### config.mk
export PLATFORM = ihp-sg13g2
export DESIGN_NAME = io_bus_master_flat
export DESIGN_NICKNAME = d
export VERILOG_FILES = /design/src/rtl/io_bus_master_if.sv /design/src/rtl/io_bus_master.sv /design/src/flat_wrapper.sv
export SDC_FILE = /design/constraint.sdc
export NUM_CORES = 1
export LEC_CHECK = 0
export BUFFER_PORTS_ARGS = -buffer_cell sg13g2_buf_2
export CORE_MARGIN = 22
export CORE_UTILIZATION = 40
export DETAILED_ROUTE_END_ITERATION = 16
export GPL_TIMING_DRIVEN = 1
export HOLD_SLACK_MARGIN = 0.02
export PLACE_DENSITY = 0.65
export SYNTH_ARGS = -nofsm -noshare
export SYNTH_HDL_FRONTEND = slang
export SYNTH_SLANG_ARGS = --single-unit
### constraint.sdc
create_clock -name clk_i -period 1.3 [get_ports clk_i]
set_clock_uncertainty 0.05 [all_clocks]
set_input_delay 0.325 -clock clk_i [delete_from_list [all_inputs] [get_ports clk_i]]
set_output_delay 0.325 -clock clk_i [all_outputs]
set_load 0.01 [all_outputs]
### src/rtl/io_bus_master_if.sv
// io_bus_master_if
//   Bundles the command/response handshake and the peripheral I/O bus of the
//   word-addressed bus master.
//   Command : Cmd_Valid, Cmd_Ready, Cmd_Write, Cmd_Add[5:0] (word addr [7:2]), Cmd_WData
//   Response: Rsp_Valid, Rsp_Ready, Rsp_RData, Rsp_Err
//   Bus     : Add[5:0], Sel, Write, DOut (to peripheral), DIn, Ack (from peripheral)
//   modport master : view of the bus master itself
//   modport slave  : view of the command source, response sink and peripheral
interface io_bus_master_if #(
   parameter int DW = 32
);
   logic          Cmd_Valid;
   logic          Cmd_Ready;
   logic          Cmd_Write;
   logic [5:0]    Cmd_Add;
   logic [DW-1:0] Cmd_WData;
   logic          Rsp_Valid;
   logic          Rsp_Ready;
   logic [DW-1:0] Rsp_RData;
   logic          Rsp_Err;
   logic [5:0]    Add;
   logic          Sel;
   logic          Write;
   logic [DW-1:0] DOut;
   logic [DW-1:0] DIn;
   logic          Ack;

   modport master (
      input  Cmd_Valid, Cmd_Write, Cmd_Add, Cmd_WData, Rsp_Ready, DIn, Ack,
      output Cmd_Ready, Rsp_Valid, Rsp_RData, Rsp_Err, Add, Sel, Write, DOut
   );

   modport slave (
      output Cmd_Valid, Cmd_Write, Cmd_Add, Cmd_WData, Rsp_Ready, DIn, Ack,
      input  Cmd_Ready, Rsp_Valid, Rsp_RData, Rsp_Err, Add, Sel, Write, DOut
   );
endinterface

### src/rtl/io_bus_master.sv
// io_bus_master
//   Initiator of the word-addressed peripheral I/O bus. Takes one read or
//   write command at a time, runs a SETUP cycle followed by ACCESS cycles
//   until the peripheral acknowledges or the wait budget runs out, then
//   presents the result on the response port.
//   Ports:
//     clk_i   : system clock, rising edge
//     rst_n_i : asynchronous active-low reset
//     bus     : io_bus_master_if.master (command, response and bus signals)
//   Parameters:
//     DW      : data width
//     TIMEOUT : ACCESS cycles without Ack before an error response (1..255)
module io_bus_master #(
   parameter int DW      = 32,
   parameter int TIMEOUT = 15
) (
   input logic             clk_i,
   input logic             rst_n_i,
   io_bus_master_if.master bus
);

   typedef enum logic [1:0] {
      ST_IDLE   = 2'd0,
      ST_SETUP  = 2'd1,
      ST_ACCESS = 2'd2,
      ST_RESP   = 2'd3
   } state_e;

   // Counter value on the last ACCESS cycle allowed before timing out
   localparam logic [7:0] CNT_LAST = 8'(TIMEOUT - 1);

   state_e        state_q, state_d;
   logic          wr_q, wr_d;
   logic [7:0]    cnt_q, cnt_d;
   logic          cmd_ready_q, cmd_ready_d;
   logic          sel_q, sel_d;
   logic          write_q, write_d;
   logic [5:0]    add_q, add_d;
   logic [DW-1:0] dout_q, dout_d;
   logic          rsp_valid_q, rsp_valid_d;
   logic [DW-1:0] rsp_rdata_q, rsp_rdata_d;
   logic          rsp_err_q, rsp_err_d;

   logic          cmd_accept_s;
   logic          rsp_done_s;
   logic          timeout_s;

   assign cmd_accept_s = bus.Cmd_Valid & cmd_ready_q;
   assign rsp_done_s   = rsp_valid_q & bus.Rsp_Ready;
   assign timeout_s    = (cnt_q == CNT_LAST);

   // State register
   always_ff @(posedge clk_i or negedge rst_n_i) begin
      if (!rst_n_i) begin
         state_q <= ST_IDLE;
      end else begin
         state_q <= state_d;
      end
   end

   // Next-state logic
   always_comb begin
      state_d = state_q;
      case (state_q)
         ST_IDLE: begin
            if (cmd_accept_s) state_d = ST_SETUP;
            else              state_d = ST_IDLE;
         end
         ST_SETUP: begin
            state_d = ST_ACCESS;
         end
         ST_ACCESS: begin
            // Ack takes priority over the final timeout cycle
            if (bus.Ack)        state_d = ST_RESP;
            else if (timeout_s) state_d = ST_RESP;
            else                state_d = ST_ACCESS;
         end
         ST_RESP: begin
            if (rsp_done_s) state_d = ST_IDLE;
            else            state_d = ST_RESP;
         end
         default: begin
            state_d = ST_IDLE;
         end
      endcase
   end

   // Next values of the registered outputs and datapath, computed one cycle
   // ahead so every bus/response output comes straight from a flop
   always_comb begin
      wr_d        = wr_q;
      cnt_d       = cnt_q;
      cmd_ready_d = cmd_ready_q;
      sel_d       = sel_q;
      write_d     = write_q;
      add_d       = add_q;
      dout_d      = dout_q;
      rsp_valid_d = rsp_valid_q;
      rsp_rdata_d = rsp_rdata_q;
      rsp_err_d   = rsp_err_q;
      case (state_q)
         ST_IDLE: begin
            if (cmd_accept_s) begin
               wr_d        = bus.Cmd_Write;
               add_d       = bus.Cmd_Add;
               dout_d      = bus.Cmd_Write ? bus.Cmd_WData : {DW{1'b0}};
               cmd_ready_d = 1'b0;
               sel_d       = 1'b1;
               write_d     = 1'b0;
            end else begin
               cmd_ready_d = 1'b1;
            end
         end
         ST_SETUP: begin
            cnt_d   = 8'd0;
            write_d = wr_q;
         end
         ST_ACCESS: begin
            if (bus.Ack) begin
               sel_d       = 1'b0;
               write_d     = 1'b0;
               rsp_valid_d = 1'b1;
               rsp_rdata_d = wr_q ? {DW{1'b0}} : bus.DIn;
               rsp_err_d   = 1'b0;
            end else if (timeout_s) begin
               sel_d       = 1'b0;
               write_d     = 1'b0;
               rsp_valid_d = 1'b1;
               rsp_rdata_d = {DW{1'b0}};
               rsp_err_d   = 1'b1;
            end else begin
               cnt_d = cnt_q + 8'd1;
            end
         end
         ST_RESP: begin
            if (rsp_done_s) begin
               rsp_valid_d = 1'b0;
               cmd_ready_d = 1'b1;
            end else begin
               rsp_valid_d = 1'b1;
            end
         end
         default: begin
            cmd_ready_d = 1'b1;
            sel_d       = 1'b0;
            write_d     = 1'b0;
            rsp_valid_d = 1'b0;
         end
      endcase
   end

   // Output and datapath registers
   always_ff @(posedge clk_i or negedge rst_n_i) begin
      if (!rst_n_i) begin
         wr_q        <= 1'b0;
         cnt_q       <= 8'd0;
         cmd_ready_q <= 1'b1;
         sel_q       <= 1'b0;
         write_q     <= 1'b0;
         add_q       <= 6'd0;
         dout_q      <= {DW{1'b0}};
         rsp_valid_q <= 1'b0;
         rsp_rdata_q <= {DW{1'b0}};
         rsp_err_q   <= 1'b0;
      end else begin
         wr_q        <= wr_d;
         cnt_q       <= cnt_d;
         cmd_ready_q <= cmd_ready_d;
         sel_q       <= sel_d;
         write_q     <= write_d;
         add_q       <= add_d;
         dout_q      <= dout_d;
         rsp_valid_q <= rsp_valid_d;
         rsp_rdata_q <= rsp_rdata_d;
         rsp_err_q   <= rsp_err_d;
      end
   end

   assign bus.Cmd_Ready = cmd_ready_q;
   assign bus.Sel       = sel_q;
   assign bus.Write     = write_q;
   assign bus.Add       = add_q;
   assign bus.DOut      = dout_q;
   assign bus.Rsp_Valid = rsp_valid_q;
   assign bus.Rsp_RData = rsp_rdata_q;
   assign bus.Rsp_Err   = rsp_err_q;

endmodule

### src/flat_wrapper.sv
// flat-port wrapper written by rule: the top's interface ports become plain ports
module io_bus_master_flat 
#(
   parameter int DW      = 32,
   parameter int TIMEOUT = 15
)
  (clk_i, rst_n_i, bus_Cmd_Valid, bus_Cmd_Write, bus_Cmd_Add, bus_Cmd_WData, bus_Rsp_Ready, bus_DIn, bus_Ack, bus_Cmd_Ready, bus_Rsp_Valid, bus_Rsp_RData, bus_Rsp_Err, bus_Add, bus_Sel, bus_Write, bus_DOut);
  io_bus_master_if #(.DW(DW)) bus_i ();
  input logic clk_i;
  input logic rst_n_i;
  input wire logic [$bits(bus_i.Cmd_Valid)-1:0] bus_Cmd_Valid;
  input wire logic [$bits(bus_i.Cmd_Write)-1:0] bus_Cmd_Write;
  input wire logic [$bits(bus_i.Cmd_Add)-1:0] bus_Cmd_Add;
  input wire logic [$bits(bus_i.Cmd_WData)-1:0] bus_Cmd_WData;
  input wire logic [$bits(bus_i.Rsp_Ready)-1:0] bus_Rsp_Ready;
  input wire logic [$bits(bus_i.DIn)-1:0] bus_DIn;
  input wire logic [$bits(bus_i.Ack)-1:0] bus_Ack;
  output wire logic [$bits(bus_i.Cmd_Ready)-1:0] bus_Cmd_Ready;
  output wire logic [$bits(bus_i.Rsp_Valid)-1:0] bus_Rsp_Valid;
  output wire logic [$bits(bus_i.Rsp_RData)-1:0] bus_Rsp_RData;
  output wire logic [$bits(bus_i.Rsp_Err)-1:0] bus_Rsp_Err;
  output wire logic [$bits(bus_i.Add)-1:0] bus_Add;
  output wire logic [$bits(bus_i.Sel)-1:0] bus_Sel;
  output wire logic [$bits(bus_i.Write)-1:0] bus_Write;
  output wire logic [$bits(bus_i.DOut)-1:0] bus_DOut;
  assign bus_i.Cmd_Valid = bus_Cmd_Valid;
  assign bus_i.Cmd_Write = bus_Cmd_Write;
  assign bus_i.Cmd_Add = bus_Cmd_Add;
  assign bus_i.Cmd_WData = bus_Cmd_WData;
  assign bus_i.Rsp_Ready = bus_Rsp_Ready;
  assign bus_i.DIn = bus_DIn;
  assign bus_i.Ack = bus_Ack;
  assign bus_Cmd_Ready = bus_i.Cmd_Ready;
  assign bus_Rsp_Valid = bus_i.Rsp_Valid;
  assign bus_Rsp_RData = bus_i.Rsp_RData;
  assign bus_Rsp_Err = bus_i.Rsp_Err;
  assign bus_Add = bus_i.Add;
  assign bus_Sel = bus_i.Sel;
  assign bus_Write = bus_i.Write;
  assign bus_DOut = bus_i.DOut;
  io_bus_master #(.DW(DW), .TIMEOUT(TIMEOUT)) u_core (.clk_i(clk_i), .rst_n_i(rst_n_i), .bus(bus_i));
endmodule
After elaboration in Yosys (flattened, before gate mapping)
Index checks and enable logic that the tools add are counted.

word-level totals
  bits of input ports = 76
  bits in registers = 86

cells by class
  multiplexer cells = 26
  bitwise gates (word level) = 2
  add/sub/neg operators = 1
  equality and inequality tests = 9
  reductions and logical operators = 14

operators with widths
  kind                   count
  $mux W32               4
  $mux W8                2
  $pmux W8 S2            1
  $mux W1                12
  $reduce_bool A2 Y1     5
  $reduce_and A3 Y1      3
  $add A8 B1 Y8 const B  1
  $eq A8 B4 Y1 const B   1
  $pmux W2 S4            1
  $reduce_and A2 Y1      4
  $pmux W1 S2            3
  $eq A2 B2 Y1 const B   2
  $mux W2                2
  $ne A2 B1 Y1 const B   2
  $ne A2 B2 Y1 const B   2
  $ne A3 B2 Y1 const B   1
  $pmux W1 S3            1
  $reduce_bool A3 Y1     1
  $and A1 B1 Y1          2
  $eq A2 B1 Y1 const B   1
  $logic_not A2 Y1       1

Depth between registers and ports, before layout
Gate-level depths: netlist of run 1.

  word-level depth = 4
  depth in mapped cells = 7
  depth with buffers taken out = 4

Least setup slack after synthesis of run 1
No wires, ideal clock.

  kind = reg-to-reg
  start point = register u_core.cnt_q[1]
  end point = register u_core.rsp_rdata_q[10], in the netlist u_core.bus.Rsp_RData[10]
  slack = 230 ps
  arrival time = 898 ps
  cell stages (with the launch flop) = 6
  path through = dfrbpq_1 > nand3_1 > or4_1 > a21oi_2 > buf_8 > o21ai_1

on the way
  word-level cells in the longest chain between the ends = 3

ends and longest elaborated chain
  item                                 RTL line              source
  start: declaration                   io_bus_master.sv:34   logic [7:0] cnt_q, cnt_d;
  start signal: assignment             io_bus_master.sv:167  cnt_q <= cnt_d;
  $eq A8 B4 Y1                         io_bus_master.sv:50   assign timeout_s = (cnt_q == CNT_LAST);
  $reduce_bool A2 Y1 (no source line)  -
  $reduce_and A2 Y1 (no source line)   -
  end signal: assignment               io_bus_master.sv:163  rsp_rdata_q <= {DW{1'b0}};
  end signal: assignment               io_bus_master.sv:174  rsp_rdata_q <= rsp_rdata_d;
  end: declaration                     io_bus_master.sv:41   logic [DW-1:0] rsp_rdata_q, rsp_rdata_d;

No other way between the ends.
A chain may end at the register's enable or synchronous reset.

Worst setup path in the final report of run 1
  start point = register u_core.cnt_q[5]
  end point = register u_core.rsp_rdata_q[6], in the netlist u_core.bus.Rsp_RData[6]

Same word-level chain as after synthesis.

==> metrics.md, run 1 <==
| Metric | Value |
|---|---|
| Status | complete, but fails checks |
| Violated checks | fanout limit |
| H-tree level count | 4 |
| Logic gate share of total power | 24.6% |
| First-pass GRT wire length | 22300 um |
| WP buf/inv | 2 |
| Max-fanout violation count | 1 |
| Largest net degree at the start of global routing | 17 |
| GR Layer Usage Metal3 | 12.2% |
| Worst r2r dst | u_core.bus.Rsp_RData[6] |
| WL/cell | 25.5 um |
| Syn Inst Count | 367 |
| Hold Fails Final Rpt | 0 |
| Switching power | 0.00228 W |
| Worst skew pair latency | 330 ps |
| Antenna Nets Post-Route | 0 |
| Worst Hold Class | in2reg |
| Starting density of the core | 41.4% |
| Cell Chain, Critical Path | or3_2 > or4_1 > a21oi_2 > buf_8 > buf_2 > o21ai_1 |
| Required @ worst endpoint | 1460 ps |
| Gpl congestion | 0.594 |
| Metal4 Use GR | 0% |
| LEAKAGE | 509 nW |
| DR iter-0 viols | 130 |
| Layout Nets | 646 |
| Metal2 Usage GRT | 14.7% |
| Hold slack | 104 ps |
| Minimum clock period | 1190 ps |
| Synth warn | 1 |
| Startpoint Class | flop |
| Root Driver | buf_4 |
| Min-Delay Startpoint | bus_DIn[27] |
| Slowest CP cell | dfrbpq_1 |
| Final instance area | 8700 um^2 |
| CP arrival | 1350 ps |
| # Taps | 0 |
| Die width | 173 um |
| Mapped Area | 6650 um^2 |
| Syn Area/Cell | 18.1 um^2 |
| CTS buffer count | 17 |
| Top-Level Pins | 151 |
| P per Cell Area | 1090 nW/um^2 |
| Fraction of layout cells with a size suffix above 1 | 32.7% |
| Post-synth top area cell | dfrbpq_1 |
| Inserted Diodes | 0 |
| Total track usage | 6.67% |
| Filler instances | 922 |
| #FFs+latches synth | 86 |
| Die Ht | 173 um |
| Power Internal | 0.00719 W |
| Cells on worst reg2reg path | 6 |
| DR pass1 iterations | 4 |
| Top cell type's share of synthesized area | 63.4% |
| CTS resizes | 0 |
| Vias in the first global route | 3317 |
| Die Area | 29900 um^2 |
| Hold endpoint | u_core.bus.Rsp_RData[27] |
| Clock buffer depth | 2 |
| Hold Path Depth | 3 |
| Initial antenna violation count | 0 |
| Post-DP HPWL | 12200 um |
| Kind of end point of the critical path | flop |
| Ys flop type | dfrbpq_1 |
| Crit-path max FO | 8 |
| Netlist cell types | 29 |
| Syn_nets | 443 |
| Placed cell area | 8250 um^2 |
| CTS tree | done |
| Class of the most critical setup path | reg2reg |
| Slowest cell delay on critical path | 200 ps |
| DR DRC count | 0 |
| Floorplan core area | 16000 um^2 |
| Clock transition at the registers of the reported paths | 30 ps |
| CP top delay family | simple AND/OR/NAND/NOR gates |
| Buffers on Ports | 150 |
| Via density | 5.17 |
| Sequential share of the synthesized area | 63.4% |
| Worst slew pin tran | 284 ps |
| Tot Pwr | 0.00948 W |
| Max cap viols | 0 |
| Worst VDD drop | 29900 uV |
| Fin crit share | 91.9% |
| Net Sw Frac | 24.1% |
| CTS sink count | 86 |
| Worst path depth | 6 |
| Fmax | 837 MHz |
| Detailed-route via count | 2988 |
| Grt peak-use layer | Metal2 |
| Part of the power in registers | 58.4% |
| Max-slew headroom | 88.7% |
| Drt total wl | 14700 um |
| FF-to-FF setup slack | 110 ps |
| R2R Path Start | u_core.cnt_q[5] |
| Row count | 33 |
| Core Util, Final | 54.2% |
| Synth area leaders | dfrbpq_1, nand2_1, o21ai_1 |
| Synth-to-Final Area Change | 30.8% |
| Congestion Overflow GR | 0 |
| Clk pwr share | 17.0% |
| Final Setup Violations | 0 |
| Final slew viol count | 0 |
## tightest hold or removal path: stages
cell and delay [ps]:
buf_2 60, nand2_1 30, o21ai_1 40
## metrics by stage
| stage | setup TNS, ps | instances | worst slack [ps] |
|---|---|---|---|
| 5_1_grt | -2.68 | 578 | -1.87 |
| 6_report | 0 | 578 | 106 |
| 4_1_cts | 0 | 577 | 56.6 |
| 3_5_place_dp | 0 | 550 | 70.3 |
| 2_1_floorplan | 0 | 367 | 230 |
| 3_3_place_gp | 0 | 550 | 64.8 |
## power groups by stage
stage	clock network, W	logic [W]	registers, W
after global placement	0	0.00233	0.00557
after floorplan	0	0.000967	0.00570
final	0.00161	0.00233	0.00554
after CTS	0.00165	0.00239	0.00555
after detailed placement	0	0.00240	0.00557
after global routing	0.00176	0.00260	0.00563
## sequential cells by signal, indices dropped and copies added, names as in the netlist
name	count
u_core.bus.Add	6
u_core.bus.Cmd_Ready	1
u_core.bus.DOut	32
u_core.bus.Rsp_Err	1
u_core.bus.Rsp_RData	32
u_core.bus.Rsp_Valid	1
u_core.bus.Sel	1
u_core.bus.Write	1
u_core.cnt_q	8
u_core.state_q	2
u_core.wr_q	1
## cells in the final DEF (no fill, tap or decap), drive strengths merged, types with 3 or more instances in the layout
| cell type | Yosys | routed |
|---|---|---|
| dfrbpq | 86 | 86 |
| inv | 36 | 46 |
| mux2 | 8 | 8 |
| nand4 | 3 | 3 |
| o21ai | 67 | 67 |
| nor2b | 5 | 5 |
| buf | 19 | 220 |
| a21oi | 4 | 4 |
| nand3 | 4 | 4 |
| nand2b | 3 | 3 |
| xnor2 | 3 | 3 |
| nand2 | 100 | 100 |
| nor2 | 11 | 11 |
| nor3 | 4 | 4 |
## synthesized netlist by cell type (2+ instances only)
| library cell | number |
|---|---|
| a21oi_1 | 3 |
| and2_1 | 2 |
| buf_1 | 10 |
| buf_2 | 2 |
| buf_4 | 3 |
| buf_8 | 4 |
| dfrbpq_1 | 86 |
| inv_1 | 36 |
| mux2_1 | 8 |
| nand2_1 | 100 |
| nand2b_1 | 2 |
| nand3_1 | 4 |
| nand3b_1 | 2 |
| nand4_1 | 3 |
| nor2_1 | 11 |
| nor2b_1 | 5 |
| nor3_1 | 3 |
| nor4_1 | 2 |
| o21ai_1 | 67 |
| or4_1 | 2 |
| xnor2_1 | 3 |
| xor2_1 | 2 |
## cell families after synthesis
| kind of cell | after synthesis | share of synthesized area, % |
|---|---|---|
| AND/OR/NAND/NOR | 141 | 17.1 |
| multiplexers | 8 | 2.18 |
| flip-flops | 86 | 63.4 |
| XOR/XNOR | 5 | 1.09 |
| buffers and inverters | 55 | 6.38 |
| AO/OA/AOI/OAI | 72 | 9.93 |
## timing repair
action / in CTS / in global routing
hold buffers: 0 / 0
setup buffers: 0 / 1
endpoints found under the setup margin: 0 / 27
## worst max path at each step
stage | start | endpoint | slack, ps
floorplan | u_core.cnt_q[1] | u_core.bus.Rsp_RData[10] | 230
global placement | u_core.cnt_q[1] | u_core.bus.Rsp_RData[5] | 60
detailed placement | u_core.cnt_q[1] | u_core.bus.Rsp_RData[29] | 70
CTS | u_core.cnt_q[1] | u_core.bus.Rsp_RData[17] | 60
global route | u_core.cnt_q[3] | u_core.bus.Rsp_RData[7] | -2
finish | u_core.cnt_q[5] | u_core.bus.Rsp_RData[6] | 110
## cell type report
| class | count | area [um^2] | share of cell area (%) |
|---|---|---|---|
| Clock buffer | 17 | 392 | 4.50 |
| Clock inverter | 10 | 54.4 | 0.626 |
| Inverter | 36 | 196 | 2.25 |
| Multi-Input combinational cell | 226 | 2010 | 23.1 |
| Sequential cell | 86 | 4210 | 48.4 |
| Timing Repair Buffer | 203 | 1830 | 21.1 |
## routing by layer
metal | vias up | wire length, um
Metal1 | 1671 | -
Metal2 | 1295 | 7190
Metal3 | 22 | 7450
Metal4 | 0 | 76
Metal5 | - | 0
No activity file was read; power rests on OpenSTA's default activity.
==> run 2, diff against run 1 <==
- MAX_ROUTING_LAYER: unset -> Metal4
==> metrics.md, run 2 (same netlist as run 1, synthesis figures left out) <==
| Metric | Value |
|---|---|
| Worst Hold Class | in2reg |
| Antenna Nets Post-Route | 0 (unchanged) |
| Gpl congestion | 0.745 (+25%) |
| Max-fanout violation count | 1 (unchanged) |
| Crit-path max FO | 7 (-1) |
| Net Sw Frac | 24.1% (about the same) |
| Required @ worst endpoint | 1460 ps (about the same) |
| Via density | 5.20 (+0.57%) |
| CTS buffer count | 17 (unchanged) |
| Max cap viols | 0 (unchanged) |
| Final instance area | 8700 um^2 (unchanged) |
| Slowest CP cell | dfrbpq_1 |
| Clock buffer depth | 2 (unchanged) |
| Fmax | 840 MHz (+0.27%) |
| Final Setup Violations | 0 (unchanged) |
| Clock transition at the registers of the reported paths | 30 ps (about the same) |
| Worst skew pair latency | 330 ps (about the same) |
| WL/cell | 25.5 um (about the same) |
| DR iter-0 viols | 116 (-11%) |
| Vias in the first global route | 3331 (+0.42%) |
| Floorplan core area | 16000 um^2 (unchanged) |
| Status | complete, but fails checks |
| Worst VDD drop | 30000 uV (+0.26%) |
| Clk pwr share | 17.0% (about the same) |
| Buffers on Ports | 150 (unchanged) |
| Die Ht | 173 um (unchanged) |
| CTS resizes | 0 (unchanged) |
| Logic gate share of total power | 24.6% (about the same) |
| Placed cell area | 8250 um^2 (unchanged) |
| Class of the most critical setup path | reg2reg |
| Final slew viol count | 0 (unchanged) |
| Fin crit share | 91.6% (-0.25 points) |
| H-tree level count | 4 (unchanged) |
| Total track usage | 9.29% (+2.6 points) |
| Post-DP HPWL | 12200 um (unchanged) |
| Hold Fails Final Rpt | 0 (unchanged) |
| Tot Pwr | 0.00948 W (about the same) |
| Power Internal | 0.00719 W (about the same) |
| Worst slew pin tran | 284 ps (-0.295 ps) |
| Row count | 33 (unchanged) |
| Die width | 173 um (unchanged) |
| DR pass1 iterations | 4 (unchanged) |
| Drt total wl | 14700 um (about the same) |
| Switching power | 0.00229 W (about the same) |
| Setup TNS | 0 ps (unchanged) |
| # Taps | 0 (unchanged) |
| DR DRC count | 0 (unchanged) |
| Starting density of the core | 41.4% (unchanged) |
| Commonest non-fill, non-tap cells in the layout | buf_2, nand2_1, dfrbpq_1 |
| P per Cell Area | 1090 nW/um^2 (about the same) |
| LEAKAGE | 509 nW (about the same) |
| Cell Chain, Critical Path | or3_2 > or4_1 > a21oi_2 > buf_8 > buf_1 > o21ai_1 |
| Slowest cell delay on critical path | 200 ps (about the same) |
| CTS sink count | 86 (unchanged) |
| RSZ-0062 raised after global routing | no |
| Startpoint Class | flop |
| Inserted Diodes | 0 (unchanged) |
| Layout Nets | 646 (unchanged) |
| First-pass GRT wire length | 22400 um (+0.32%) |
| CP arrival | 1350 ps (about the same) |
| Congestion Overflow GR | 0 (unchanged) |
| Die Area | 29900 um^2 (unchanged) |
| Largest net degree at the start of global routing | 17 (unchanged) |
| Minimum clock period | 1190 ps (-3.20 ps) |
| Top-Level Pins | 151 (unchanged) |
| Detailed-route via count | 3005 (+0.57%) |
| Hold slack | 105 ps (+0.843 ps) |
| Root Driver | buf_4 |
| Part of the power in registers | 58.4% (about the same) |
| Initial antenna violation count | 0 (unchanged) |
| Synth-to-Final Area Change | 30.8% (unchanged) |
| CTS tree | done |
| Most common cell after layout, fill and taps aside | buf_2 |
| Violated checks | fanout limit |
| Max-slew headroom | 88.7% (about the same) |
| Fraction of layout cells with a size suffix above 1 | 32.7% (unchanged) |
| Kind of end point of the critical path | flop |
==> run 2: cell counts in the layout (fill, tap and decap cells not counted) <==
No cell type changed its count.
==> run 2: metal layers <==
metal | GRT usage, % | wire, um | up-vias | share of wire [%]
Metal5 | - | 0 | - | 0
Metal4 | 0 | 111 | 0 | 0.75
Metal3 | 12.1 | 7450 | 23 | 51
Metal2 | 14.9 | 7180 | 1311 | 49
Metal1 | - | - | 1671 | -
==> run 2: area by class of cell <==
cell class,count,area (um^2)
fill,922,7350
sequential,86,4210
multi-input combinational,226,2010
timing repair buffer,203,1830
clock buffer,17,392
inverter,36,196
clock inverter,10,54.4
==> run 2: what timing repair did <==
| action | 4_1_cts | 5_1_grt |
|---|---|---|
| endpoints found under the hold margin | 0 | 0 |
| setup buffers | 0 | 1 |
| setup endpoints to repair | 0 | 28 |
| hold buffers | 0 | 0 |
==> run 2: final timing paths <==
path                            slack (ps)                       end  cells after the start                from
worst max-delay path                   110  u_core.bus.Rsp_RData[17]                      6     u_core.cnt_q[5]
max in group asynchronous              590       u_core.bus.DOut[31]                      3             rst_n_i
worst min-delay path                   100  u_core.bus.Rsp_RData[10]                      3         bus_DIn[10]
min in group asynchronous              320      u_core.bus.Rsp_Valid                      2             rst_n_i
worst min register to register         230        u_core.bus.DOut[2]                      2  u_core.bus.DOut[2]
worst max register to register         110  u_core.bus.Rsp_RData[17]                      6     u_core.cnt_q[5]
==> run 2: critical path, delay by kind of cell, from the launching register on <==
family	cells	cell delay [ps]
AO/OA/AOI/OAI	2	210
buffers and inverters	2	240
flip-flops	1	200
AND/OR/NAND/NOR	2	370
==> run 2: stage by stage <==
| stage | worst slack (ps) | instances | utilization [%] |
|---|---|---|---|
| 2_1_floorplan | 230 | 367 | - |
| 3_3_place_gp | 64.8 | 550 | 51.4 |
| 3_5_place_dp | 70.3 | 550 | 51.4 |
| 4_1_cts | 56.6 | 577 | 54.2 |
| 5_1_grt | 9.77 | 578 | 54.2 |
| 6_report | 109 | 578 | 54.2 |
==> run 2: power groups by stage <==
stage,Clock [W],Sequential [W],Combinational [W]
2_1_floorplan,0,0.00570,0.000967
3_3_place_gp,0,0.00557,0.00233
3_5_place_dp,0,0.00557,0.00240
4_1_cts,0.00165,0.00555,0.00239
5_1_grt,0.00176,0.00563,0.00260
6_report,0.00161,0.00554,0.00233
==> run 3, diff against run 2 <==
- CELL_PAD_IN_SITES_DETAIL_PLACEMENT: unset -> 0
- CELL_PAD_IN_SITES_GLOBAL_PLACEMENT: unset -> 1
- CORE_UTILIZATION: 40 -> 39
- PLACE_DENSITY: 0.65 -> 0.79
==> metrics.md, run 3 (same netlist as run 1, synthesis figures left out) <==
| Metric | Value |
|---|---|
| Synth-to-Final Area Change | 31.8% |
| Max-fanout violation count | 1 (unchanged) |
| Startpoint Class | flop |
| Total track usage | 9.27% (-0.017 points) |
| Crit-path max FO | 8 (+1) |
| CTS sink count | 86 (unchanged) |
| Post-DP HPWL | 12300 um (+0.55%) |
| Fmax | 822 MHz (-2.0%) |
| Worst slew pin tran | 191 ps (-93.4 ps) |
| Violated checks | fanout limit |
| Top-Level Pins | 151 (unchanged) |
| Slowest cell delay on critical path | 210 ps (about the same) |
| Footprint of the multi-input gates | 2020 um^2 (+0.54%) |
| Fraction of layout cells with a size suffix above 1 | 34.0% (+1.3 points) |
| Metal4 WL post-DR | 57 um (-49%) |
| Gpl congestion | 0.737 (-1.1%) |
| LEAKAGE | 550 nW (+7.9%) |
| Worst VDD drop | 27900 uV (-7.0%) |
| Final Setup Violations | 0 (unchanged) |
| Most common cell after layout, fill and taps aside | buf_2 |
| Drt total wl | 14900 um (+0.95%) |
| Antenna Nets Post-Route | 0 (unchanged) |
| DR iter-0 viols | 95 (-18%) |
| DR DRC count | 0 (unchanged) |
| CTS tree | done |
| Worst skew pair latency | 330 ps (about the same) |
| Worst Hold Class | in2reg |
| Minimum clock period | 1220 ps (+24.9 ps) |
| Required @ worst endpoint | 1470 ps (about the same) |
| Hold slack | 99.2 ps (-5.52 ps) |
| First-pass GRT wire length | 22700 um (+1.1%) |
| Non-Filler Instances | 580 (+0.35%) |
| Die width | 175 um (+0.95%) |
| Cell Chain, Critical Path | or3_2 > or4_1 > a21oi_2 > buf_8 > buf_4 > o21ai_1 |
| DR top layer | Metal4 |
| Status | complete, but fails checks |
| Detailed-route via count | 3031 (+0.87%) |
| DR pass1 iterations | 4 (unchanged) |
| Congestion Overflow GR | 0 (unchanged) |
| Via density | 5.23 (+0.52%) |
| Setup TNS | 0 ps (unchanged) |
| Clock buffer depth | 2 (unchanged) |
| Largest net degree at the start of global routing | 17 (unchanged) |
| Initial antenna violation count | 0 (unchanged) |
| Placed cells | 550 (unchanged) |
| Commonest non-fill, non-tap cells in the layout | buf_2, nand2_1, dfrbpq_1 |
| H-tree level count | 4 (unchanged) |
| Kind of end point of the critical path | flop |
| Register area | 4210 um^2 (unchanged) |
| Buffers on Ports | 150 (unchanged) |
| Slowest CP cell | dfrbpq_1 |
| Final slew viol count | 0 (unchanged) |
| Core Util, Final | 52.4% (-1.8 points) |
| Floorplan core area | 16700 um^2 (+4.2%) |
| Root Driver | buf_4 |
| Clock transition at the registers of the reported paths | 40 ps (about the same) |
| Class of the most critical setup path | reg2reg |
| Die Ht | 175 um (+0.95%) |
| Filler instances | 957 (+3.8%) |
| Inserted Diodes | 0 (unchanged) |
| Metal2 Routed Length | 7480 um (+4.2%) |
| Layout Nets | 648 (+0.31%) |
| # Taps | 0 (unchanged) |
| Starting density of the core | 39.8% (-1.7 points) |
| P per Cell Area | 1090 nW/um^2 (-0.14%) |
| Row count | 34 (+3.0%) |
| Die Area | 30500 um^2 (+1.9%) |
| WP buf/inv | 2 (unchanged) |
| Vias in the first global route | 3422 (+2.7%) |
| Hold Fails Final Rpt | 0 (unchanged) |
| CTS buffer count | 17 (unchanged) |
| Metal3 wire length | 7340 um (-1.4%) |
| Max-slew headroom | 92.4% (+3.7 points) |
| CP top delay family | simple AND/OR/NAND/NOR gates |
| WL/cell | 25.7 um (+0.60%) |
| CP arrival | 1380 ps (+30 ps) |
| Tot Pwr | 0.00954 W (+0.63%) |
| RSZ-0062 raised after global routing | no |
| FF-to-FF setup slack | 80 ps (-20 ps) |
| Fin crit share | 93.5% (+1.9 points) |
| Max cap viols | 0 (unchanged) |
run 3: cell types whose count changed in the layout (fill, tap and decap cells not counted):
cell / change
nor4_2: +1
buf_8: +2
nor4_1: -1
buf_2: +5
buf_1: -5
run 3: stage by stage:
step | setup slack, ps | cell area, um^2
6_report | 84.1 | 8770
3_5_place_dp | 75.3 | 8290
3_3_place_gp | 89.8 | 8290
5_1_grt | 1.92 | 8770
2_1_floorplan | 230 | 6650
4_1_cts | 69.9 | 8730
run 3: final cells by class:
type,count,share of cell area (%)
Clock inverter,10,0.621
Multi-Input combinational cell,226,23.1
Sequential cell,86,48.1
Inverter,36,2.24
Timing Repair Buffer,205,21.5
Clock buffer,17,4.47
run 3: final timing paths:
kind	startpoint	end	cells past startpoint
max	u_core.cnt_q[4]	u_core.bus.Rsp_RData[15]	6
min	bus_DIn[25]	u_core.bus.Rsp_RData[25]	3
max reg2reg	u_core.cnt_q[4]	u_core.bus.Rsp_RData[15]	6
min reg2reg	u_core.bus.DOut[10]	u_core.bus.DOut[10]	2
max in group asynchronous	rst_n_i	u_core.bus.Add[5]	3
min in group asynchronous	rst_n_i	u_core.bus.DOut[7]	1
run 3: metal layers:
metal,track usage [%],up-vias
Metal1,-,1672
Metal4,0,0
Metal3,11.6,18
Metal2,15.5,1341
Metal5,-,-
run 3: worst min-delay path, stage by stage:
cell     delay [ps]
buf_2            60
nand2_1          30
o21ai_1          40
run 3: power breakdown:
part	total [W]	switching [W]	internal (W)
Sequential	0.00553	0.000398	0.00514
Combinational	0.00237	0.00124	0.00113
Clock	0.00164	0.000687	0.000951
Total	0.00954	0.00232	0.00722
run 3: what timing repair did:
action                                 in CTS  in global routing
gates resized for setup                     0                  2
hold buffers                                0                  0
endpoints found under the hold margin       0                  0
setup endpoints to repair                   0                 20
setup buffers                               0                  3
